===== src/rtl/talco_tile_scheduler.sv =====
// Tile sequencer for the TALCO X-Drop kernel: fetches each tile's ref/query words,
// loads the kernel BRAMs, runs the kernel and advances the tile origin.
// Optional perf counters are enabled by defining TALCO_SCHED_PERF_EN.
module talco_tile_scheduler #(
  parameter int REF_LEN_WIDTH     = 16,
  parameter int QUERY_LEN_WIDTH   = 16,
  parameter int MAX_TILE_SIZE     = 512,
  parameter int LOG_MAX_TILE_SIZE = 9,
  parameter int TILE_WORDS        = 128
) (
  input  logic                         clk,
  input  logic                         rst,
  input  logic                         job_valid,
  output logic                         job_ready,
  input  logic [REF_LEN_WIDTH-1:0]     job_ref_len,
  input  logic [QUERY_LEN_WIDTH-1:0]   job_query_len,
  output logic                         mem_req_valid,
  input  logic                         mem_req_ready,
  output logic                         mem_req_sel,
  output logic [15:0]                  mem_req_addr,
  input  logic                         mem_rsp_valid,
  input  logic [31:0]                  mem_rsp_data,
  output logic                         ref_wr_en,
  output logic [LOG_MAX_TILE_SIZE-3:0] ref_addr_in,
  output logic [31:0]                  ref_bram_data_in,
  output logic                         query_wr_en,
  output logic [LOG_MAX_TILE_SIZE-3:0] query_addr_in,
  output logic [31:0]                  query_bram_data_in,
  output logic                         start,
  output logic [1:0]                   init_state,
  output logic [1:0]                   ref_start_offset,
  output logic [1:0]                   query_start_offset,
  input  logic                         stop,
  input  logic                         last_tile,
  input  logic [REF_LEN_WIDTH-1:0]     ref_next_tile_addr,
  input  logic [QUERY_LEN_WIDTH-1:0]   query_next_tile_addr,
  input  logic [1:0]                   next_tile_init_state,
  output logic                         done,
  output logic                         error,
  output logic [15:0]                  tile_count
`ifdef TALCO_SCHED_PERF_EN
  ,
  output logic [31:0]                  perf_load_cycles,
  output logic [31:0]                  perf_run_cycles
`endif
);

  // Words per tile can never exceed the kernel BRAM depth.
  localparam int WORDS_CAP = (TILE_WORDS < MAX_TILE_SIZE / 4) ? TILE_WORDS : MAX_TILE_SIZE / 4;
  localparam int ADDR_W    = LOG_MAX_TILE_SIZE - 2;
  localparam int CNT_W     = $clog2(WORDS_CAP + 1);

  localparam logic [REF_LEN_WIDTH-1:0]   R_ONE = REF_LEN_WIDTH'(1);
  localparam logic [QUERY_LEN_WIDTH-1:0] Q_ONE = QUERY_LEN_WIDTH'(1);
  localparam logic [REF_LEN_WIDTH-1:0]   R_CAP = REF_LEN_WIDTH'(WORDS_CAP);
  localparam logic [QUERY_LEN_WIDTH-1:0] Q_CAP = QUERY_LEN_WIDTH'(WORDS_CAP);

  typedef enum logic [2:0] {
    S_IDLE, S_LOAD_REF, S_LOAD_QRY, S_START, S_RUN, S_ADVANCE, S_DONE
  } state_e;

  state_e state_q, state_d;

  logic [REF_LEN_WIDTH-1:0]   ref_len_q, ref_pos_q, ref_adv_q;
  logic [QUERY_LEN_WIDTH-1:0] qry_len_q, qry_pos_q, qry_adv_q;
  logic [1:0]                 init_state_q, nxt_init_q;
  logic [15:0]                tile_count_q;
  logic                       error_q;
  logic [CNT_W-1:0]           req_cnt_q, rsp_cnt_q;

  logic [REF_LEN_WIDTH-1:0]   ref_span;
  logic [QUERY_LEN_WIDTH-1:0] qry_span;
  logic [CNT_W-1:0]           ref_words, qry_words, cur_words;
  logic [REF_LEN_WIDTH:0]     ref_sum;
  logic [QUERY_LEN_WIDTH:0]   qry_sum;
  logic                       ref_past, qry_past, no_progress;
  logic                       req_fire, rsp_take, in_load, job_accept;

  // Words still to fetch from the tile origin to the last word of the sequence, capped.
  assign ref_span  = ((ref_len_q - R_ONE) >> 2) - (ref_pos_q >> 2) + R_ONE;
  assign qry_span  = ((qry_len_q - Q_ONE) >> 2) - (qry_pos_q >> 2) + Q_ONE;
  assign ref_words = (ref_span > R_CAP) ? CNT_W'(WORDS_CAP) : ref_span[CNT_W-1:0];
  assign qry_words = (qry_span > Q_CAP) ? CNT_W'(WORDS_CAP) : qry_span[CNT_W-1:0];
  assign cur_words = (state_q == S_LOAD_QRY) ? qry_words : ref_words;
  assign in_load   = (state_q == S_LOAD_REF) || (state_q == S_LOAD_QRY);
  assign job_accept = (state_q == S_IDLE) && job_valid;

  // Extra carry bit so an overflowing advance still compares as past the end.
  assign ref_sum     = {1'b0, ref_pos_q} + {1'b0, ref_adv_q};
  assign qry_sum     = {1'b0, qry_pos_q} + {1'b0, qry_adv_q};
  assign ref_past    = ref_sum >= {1'b0, ref_len_q};
  assign qry_past    = qry_sum >= {1'b0, qry_len_q};
  assign no_progress = (ref_adv_q == '0) && (qry_adv_q == '0);

  always_ff @(posedge clk) begin
    // NOTE: sequential state uses non-blocking assignments so every register samples pre-edge values.
    if (rst) state_q <= S_IDLE;
    else     state_q <= state_d;
  end

  always_comb begin
    // NOTE: every output gets a default first so no path through the case infers a latch.
    state_d            = state_q;
    job_ready          = 1'b0;
    mem_req_valid      = 1'b0;
    mem_req_sel        = 1'b0;
    mem_req_addr       = '0;
    ref_wr_en          = 1'b0;
    ref_addr_in        = '0;
    ref_bram_data_in   = '0;
    query_wr_en        = 1'b0;
    query_addr_in      = '0;
    query_bram_data_in = '0;
    start              = 1'b0;
    done               = 1'b0;
    req_fire           = 1'b0;
    rsp_take           = 1'b0;
    unique case (state_q)
      S_IDLE: begin
        job_ready = 1'b1;
        if (job_valid) state_d = S_LOAD_REF;
      end
      S_LOAD_REF, S_LOAD_QRY: begin
        mem_req_sel   = (state_q == S_LOAD_QRY);
        mem_req_valid = (req_cnt_q < cur_words);
        if (mem_req_valid) begin
          mem_req_addr = (mem_req_sel ? 16'(qry_pos_q >> 2) : 16'(ref_pos_q >> 2)) + 16'(req_cnt_q);
        end
        req_fire = mem_req_valid && mem_req_ready;
        rsp_take = mem_rsp_valid && (rsp_cnt_q < cur_words);
        if (rsp_take) begin
          if (state_q == S_LOAD_REF) begin
            ref_wr_en        = 1'b1;
            ref_addr_in      = rsp_cnt_q[ADDR_W-1:0];
            ref_bram_data_in = mem_rsp_data;
          end else begin
            query_wr_en        = 1'b1;
            query_addr_in      = rsp_cnt_q[ADDR_W-1:0];
            query_bram_data_in = mem_rsp_data;
          end
          if (rsp_cnt_q == cur_words - CNT_W'(1)) begin
            state_d = (state_q == S_LOAD_REF) ? S_LOAD_QRY : S_START;
          end
        end
      end
      S_START: begin
        start   = 1'b1;
        state_d = S_RUN;
      end
      S_RUN: begin
        if (stop) state_d = last_tile ? S_DONE : S_ADVANCE;
      end
      S_ADVANCE: begin
        if (no_progress || ref_past || qry_past) state_d = S_DONE;
        else                                      state_d = S_LOAD_REF;
      end
      S_DONE: begin
        done    = 1'b1;
        state_d = S_IDLE;
      end
      default: state_d = S_IDLE;
    endcase
  end

  always_ff @(posedge clk) begin
    if (rst) begin
      ref_len_q    <= '0;
      qry_len_q    <= '0;
      ref_pos_q    <= '0;
      qry_pos_q    <= '0;
      ref_adv_q    <= '0;
      qry_adv_q    <= '0;
      init_state_q <= '0;
      nxt_init_q   <= '0;
      tile_count_q <= '0;
      error_q      <= 1'b0;
      req_cnt_q    <= '0;
      rsp_cnt_q    <= '0;
    end else begin
      if (job_accept) begin
        ref_len_q    <= job_ref_len;
        qry_len_q    <= job_query_len;
        ref_pos_q    <= '0;
        qry_pos_q    <= '0;
        init_state_q <= '0;
        tile_count_q <= '0;
        error_q      <= 1'b0;
      end
      // Request and response counters restart on every state change.
      if (state_d != state_q) begin
        req_cnt_q <= '0;
        rsp_cnt_q <= '0;
      end else begin
        if (req_fire) req_cnt_q <= req_cnt_q + CNT_W'(1);
        if (rsp_take) rsp_cnt_q <= rsp_cnt_q + CNT_W'(1);
      end
      if (start && (tile_count_q != '1)) tile_count_q <= tile_count_q + 16'd1;
      // Kernel advance info is only valid alongside stop, so capture it there.
      if ((state_q == S_RUN) && stop) begin
        ref_adv_q  <= ref_next_tile_addr;
        qry_adv_q  <= query_next_tile_addr;
        nxt_init_q <= next_tile_init_state;
      end
      if (state_q == S_ADVANCE) begin
        if (no_progress) begin
          error_q <= 1'b1;
        end else begin
          ref_pos_q    <= ref_sum[REF_LEN_WIDTH-1:0];
          qry_pos_q    <= qry_sum[QUERY_LEN_WIDTH-1:0];
          init_state_q <= nxt_init_q;
        end
      end
    end
  end

  assign init_state         = init_state_q;
  assign ref_start_offset   = ref_pos_q[1:0];
  assign query_start_offset = qry_pos_q[1:0];
  assign tile_count         = tile_count_q;
  assign error              = error_q;

`ifdef TALCO_SCHED_PERF_EN
  logic [31:0] perf_load_q, perf_run_q;

  always_ff @(posedge clk) begin
    if (rst || job_accept) begin
      perf_load_q <= '0;
      perf_run_q  <= '0;
    end else begin
      if (in_load && (perf_load_q != '1))            perf_load_q <= perf_load_q + 32'd1;
      if ((state_q == S_RUN) && (perf_run_q != '1)) perf_run_q  <= perf_run_q + 32'd1;
    end
  end

  assign perf_load_cycles = perf_load_q;
  assign perf_run_cycles  = perf_run_q;
`else
  logic unused_in_load;
  assign unused_in_load = in_load;
`endif

endmodule


===== config.mk =====
export PLATFORM = asap7
export DESIGN_NAME = talco_tile_scheduler
export DESIGN_NICKNAME = d
export VERILOG_FILES = /design/src/rtl/talco_tile_scheduler.sv
export SDC_FILE = /design/constraint.sdc
export NUM_CORES = 1
export LEC_CHECK = 0
export BUFFER_PORTS_ARGS = -buffer_cell BUFx2_ASAP7_75t_R
export CAP_MARGIN = 30
export CORE_ASPECT_RATIO = 1.2
export CORE_MARGIN = 0.75
export CORE_UTILIZATION = 60
export CORNER = BC
export CTS_BUF_LIST = BUFx8_ASAP7_75t_R BUFx16f_ASAP7_75t_R
export DETAILED_ROUTE_END_ITERATION = 6
export PLACE_DENSITY = 0.94
export SLEW_MARGIN = 5
export SYNTH_ARGS = -nofsm -noshare
export SYNTH_HDL_FRONTEND = slang
export SYNTH_SLANG_ARGS = --single-unit
export TNS_END_PERCENT = 50

===== constraint.sdc =====
# times in ps, capacitances in fF
create_clock -name clk -period 1050 [get_ports clk]
set_input_delay 105 -clock clk [delete_from_list [all_inputs] [get_ports clk]]
set_output_delay 105 -clock clk [all_outputs]
set_load 3 [all_outputs]

**After elaboration in Yosys (flattened, before gate mapping)**

Index checks and enable logic that the tools add are counted.

- Input bits: 105
- Register bits after elaboration: 136
- Word-level logic and storage cells: 108
- Output and inout port bits: 124

- Multiplexer cells: 53
- Magnitude comparators: 6
- Add/sub/neg operators: 13
- Reductions and logical operators: 14
- Eq/ne operators: 9

Operator list:

| kind | count |
|---|---|
| 32-bit two-way mux | 6 |
| 16-bit two-way mux | 8 |
| 7-bit two-way mux | 6 |
| 16-bit by 16-bit adder with 17-bit output | 2 |
| 17-bit by 16-bit >= comparator with 1-bit output | 2 |
| 15-bit by 2-bit adder with 16-bit output, second input constant | 2 |
| 16-bit by 8-bit greater-than comparator with 1-bit output, second input constant | 2 |
| 16-bit logical NOT | 2 |
| 16-bit by 1-bit subtractor with 16-bit output, second input constant | 2 |
| 15-bit two-way mux | 2 |
| 14-bit by 14-bit subtractor with 15-bit output | 2 |
| 8-bit two-way mux | 3 |
| 1-bit two-way mux | 17 |
| 16-bit by 1-bit adder with 16-bit output, second input constant | 1 |
| 8-bit by 1-bit adder with 8-bit output, second input constant | 2 |
| 8-bit < comparator | 2 |
| 16-bit inequality test, second input constant | 1 |
| 14-bit by 8-bit adder with 15-bit output | 1 |
| 3-bit two-way mux | 5 |
| 3-bit case mux with 5 select lines | 1 |
| 14-bit two-way mux | 1 |
| 3-bit equality test, second input constant | 3 |
| 8-bit equality test | 1 |
| 2-bit two-way mux | 4 |
| 9 further kinds | 17 |

**Longest topological paths before layout**

- Depth after elaboration: 13
- Depth in mapped cells: 29
- Depth with buffers taken out: 27

**Worst setup path after synthesis**

Ideal clock, no wire load.

- Path kind: register -> output
- From: register qry_len_q[1]
- To: output port ref_addr_in[6]
- Path slack: 259.5 ps
- Data arrival time: 685.5 ps
- Data required time: 945.0 ps
- Cell stages (with the launch flop): 28
- Buffers on the path: 2
- Cells stage by stage: DFFHQNx1 AND2x2 XNOR2x2 OR2x2 FAx1 INVx1 FAx1 INVx1 MAJx2 MAJx2 AOI211x1 OA31x2 INVx1 MAJx2 MAJx2 INVx1 FAx1 AOI21x1 AND5x1 AND3x1 OA21x2 AO22x1 XNOR2x2 AO32x1 AOI21x1 BUFx2 BUFx2 AND3x1

- Word-level cells in the longest chain between the ends: 10

RTL lines:

| element | RTL line | RTL |
|---|---|---|
| from (decl) | 65 | `logic [QUERY_LEN_WIDTH-1:0] qry_len_q, qry_pos_q, qry_adv_q;` |
| from (signal assigned) | 182 | `qry_len_q <= job_query_len;` |
| 16-bit by 1-bit subtractor with 16-bit output (*) | 81 | `assign qry_span = ((qry_len_q - Q_ONE) >> 2) - (qry_pos_q >> 2) + Q_ONE;` |
| 14-bit by 14-bit subtractor with 15-bit output (*) | 81 |  |
| 15-bit by 2-bit adder with 16-bit output (*) | 81 |  |
| 16-bit by 8-bit greater-than comparator with 1-bit output | 83 | `assign qry_words = (qry_span > Q_CAP) ? CNT_W'(WORDS_CAP) : qry_span[CNT_W-1:0];` |
| 8-bit two-way mux (*) | 83 |  |
| 8-bit two-way mux (*) | 84 | `assign cur_words = (state_q == S_LOAD_QRY) ? qry_words : ref_words;` |
| 8-bit < comparator (*) | 130 | `rsp_take = mem_rsp_valid && (rsp_cnt_q < cur_words);` |
| 1-bit logical AND (*) | 130 |  |
| 7-bit two-way mux (*) | 131 | `if (rsp_take) begin` |
| 7-bit two-way mux (*) | 118 | `unique case (state_q)` |
| to (decl) | 24 | `output logic [LOG_MAX_TILE_SIZE-3:0] ref_addr_in,` |

Mark *: on every way between the ends. The rest lies on a longest branch, timed or not.

**Final worst setup path**

- From: register qry_len_q[1]
- To: output port ref_bram_data_in[9]

- Word-level cells in the longest chain between the ends: 10

RTL lines:

| element | RTL line | RTL |
|---|---|---|
| 16-bit by 1-bit subtractor with 16-bit output (*) | 81 |  |
| 14-bit by 14-bit subtractor with 15-bit output (*) | 81 |  |
| 15-bit by 2-bit adder with 16-bit output (*) | 81 |  |
| 16-bit by 8-bit greater-than comparator with 1-bit output | 83 |  |
| 8-bit two-way mux (*) | 83 |  |
| 8-bit two-way mux (*) | 84 |  |
| 8-bit < comparator (*) | 130 |  |
| 1-bit logical AND (*) | 130 |  |
| 32-bit two-way mux (*) | 131 |  |
| 32-bit two-way mux (*) | 118 |  |
| to (decl) | 25 | `output logic [31:0] ref_bram_data_in,` |

Marks and branches as above.

==> results.md <==
- Asr flop ratio synth: 0%
- Register area: 39.7 um2
- Max clock buf depth: 2
- Minimum clock period: 945 ps
- Predominant post-synthesis flop cell: DFFHQNx1
- CP bufs+invs: 6
- Ant. Diodes: 0
- Cts bufs inserted: 17
- Placement Cell Area: 211 um2
- Vias in the first global route: 14397
- Routed vias: 16069
- Share of cells above drive strength 1: 45.2%
- Worst reg2reg path depth: 27
- Final period util: 90.0%
- Antenna-violating nets left: 0
- Average size of a mapped cell: 0.120 um2
- Post-CTS setup buffer count: 0
- Setup crit start kind: flip-flop
- Critical Path Slowest Stage Cell: FAx1
- DRT iter0 DRCs: 485
- Synth top area cells: DFFHQNx1 20%, XNOR2x2 9.1%, AND3x1 6.0%
- Final Instance Count excl. Fillers: 1944
- Final GP Congestion: 0.624
- Crit. path cell count: 27
- Clock Sink Count: 136
- RSZ-0062 raised after global routing: false
- Reg-to-Reg End: req_cnt_q[0]
- Maxcap violations: 0
- Largest area contributor in the netlist: DFFHQNx1
- Most frequent cell after synthesis: AND3x1
- Core footprint: 328 um2
- Critical Path RT: 945 ps
- Hold Fails Final Rpt: 0
- Global-route wire length before repair: 7160 um
- M4 Use GR: 4.47%
- Synthesized area: 200 um2
- Crit path capture: ref_bram_data_in[9]
- Initial Utilization: 61.1%
- Post-synth top cells: 137 x AND3x1, 136 x DFFHQNx1, 126 x BUFx2, 117 x INVx1, 114 x XNOR2x2
- Area share of the largest cell type after synthesis: 19.8%
- Yosys cell types: 51
- Slew @ Worst Pin: 151 ps
- TritonRoute pass-1 iters: 4
- Hold Path Class: reg -> reg
- R2r startpoint: qry_len_q[1]
- Routed vias/inst: 8.27
- Placed cell count: 1911
- CP peak stage delay: 60 ps
- Residual DRC: 0
- Pwr dens: 3540 nW/um2
- Hold-fix buffers at CTS: 0
- Crit path capture type: primary output
- Final setup viols: 0
- Largest delay share family, worst path: adder cells
- Max Slew Vio Count: 0
- Setup Skew: 13.1 ps
- CTS H-tree depth: 4
- Reg2reg setup slack: 213 ps
- Routing usage on M3: 31.0%
- WS Path Type: reg -> out
- Seq/Total Area, Yosys: 19.8%
- CTS tree: done
- Lkg Pwr: 157 nW
- IO Port Bufs: 227
- CP Max Fanout: 57
- Post-cts resize count: 0
- Area of the multi-input gates: 145 um2
- Synthesis-to-finish area growth: 9.95%
- Final WL: 4630 um
- Gr usage total: 14.1%
- Critical Path AT: 840 ps
- IO Count: 229
- Max frequency: 1060 MHz
- Largest net degree at the start of global routing: 61
- Slew margin rel.: 52.7%
- Most Crowded Layer GR: M3
- Ys Warns: 1
- Die Y-Extent: 21.5 um
- Hold Startpoint: tile_count[1]
- Total die area: 391 um2
- DPL Wire Length: 3560 um
- Fin Setup TNS: 0 ps
- FILL cells: 1447
- Yosys reg bits: 136
- M2 global-route usage: 29.3%
- Row count: 73
- Finished Cell Area: 220 um2
- Clock latency on the worst-skew pair: 65 ps
- DR WL/cell: 2.38 um
- Peak supply drop: 0.00205 V
- Setup crit start: qry_len_q[1]
- Status: complete, no violations
- Clk slew on worst S/H paths: 11 ps
- Final net count: 1907
- Die X: 18.2 um
- CTS Root Cell: BUFx8
- Mapped Nets: 1790
- Synth Instances: 1668
- Final core utilization: 67.1%
- Grt total ovfl: 0
==> registers in the layout, indices dropped and copies added (netlist names) <==
name and count:
req_cnt_q 8, nxt_init_q 2, tile_count 16, error 1, qry_adv_q 16, init_state 2, rsp_cnt_q 8, ref_len_q 16
qry_len_q 16, state_q 3, ref_pos_q 16, ref_adv_q 16, qry_pos_q 16
==> cells in the final DEF (no fill, tap or decap), types with 56 or more instances in the layout <==
cell type    n
AOI21x1     56
AND2x2      83
BUFx2      227
OA211x2     94
NAND2x1    113
XNOR2x2    114
DFFHQNx1   136
OR3x1       86
AO21x1      83
NOR2x1      57
AND3x1     137
INVx1      117
==> worst min-delay path by stage <==
| stage | endpoint | depth (start not counted) |
|---|---|---|
| after global placement | tile_count[5] | 2 |
| after floorplan | tile_count[10] | 2 |
| final | tile_count[2] | 2 |
| after detailed placement | tile_count[10] | 2 |
| after global routing | init_state[0] | 2 |
| after CTS | init_state[0] | 2 |
==> cell type report <==
type	count	area share (%)
clock buffer	22	3.14
inverter	117	2.33
multi-input combinational	1276	65.8
sequential	136	18.0
tie	1	0.0199
timing repair buffer	236	8.01
clock inverter	10	0.749
tap	146	1.93
==> power by group <==
group,internal (mW),leakage (nW),total (mW),switching [mW]
clock network,0.196,7.81,0.305,0.108
logic,0.129,127,0.261,0.132
registers,0.201,22.3,0.213,0.0115
==> worst register-to-register path: cells and delay by family, from the launching register on <==
family                     cells  stage delay, ps
AOI/OAI and AO/OA              8             300
and+or+nand+nor                6             148
DFF                            1              52
buffers and inverters          4              56
xor gates and xnor gates       2              58
adders and majority gates      7             212
==> routing by layer <==
layer	wire, um	vias to the layer above
M1	-	6105
M2	1490	8599
M3	2420	1238
M4	576	123
M5	129	4
M6	16	0
M7	0	-
==> cell families after synthesis <==
group / share of synthesized area (%)
fa+ha+maj: 4.75
other cells: 0.0219
xor+xnor: 12.8
flops: 19.8
simple gates: 30.2
buf+inv: 7.82
compound gates: 24.6
==> metrics by stage <==
stage,power [mW],hold WS [ps],worst slack [ps]
after floorplan,0.450,47.0,260
after CTS,0.775,48.8,119
after global routing,0.795,50.2,82.6
after global placement,0.470,48.0,179
after detailed placement,0.475,49.2,191
final,0.779,49.7,105
Note: power is estimated with default switching activity, not from simulation.
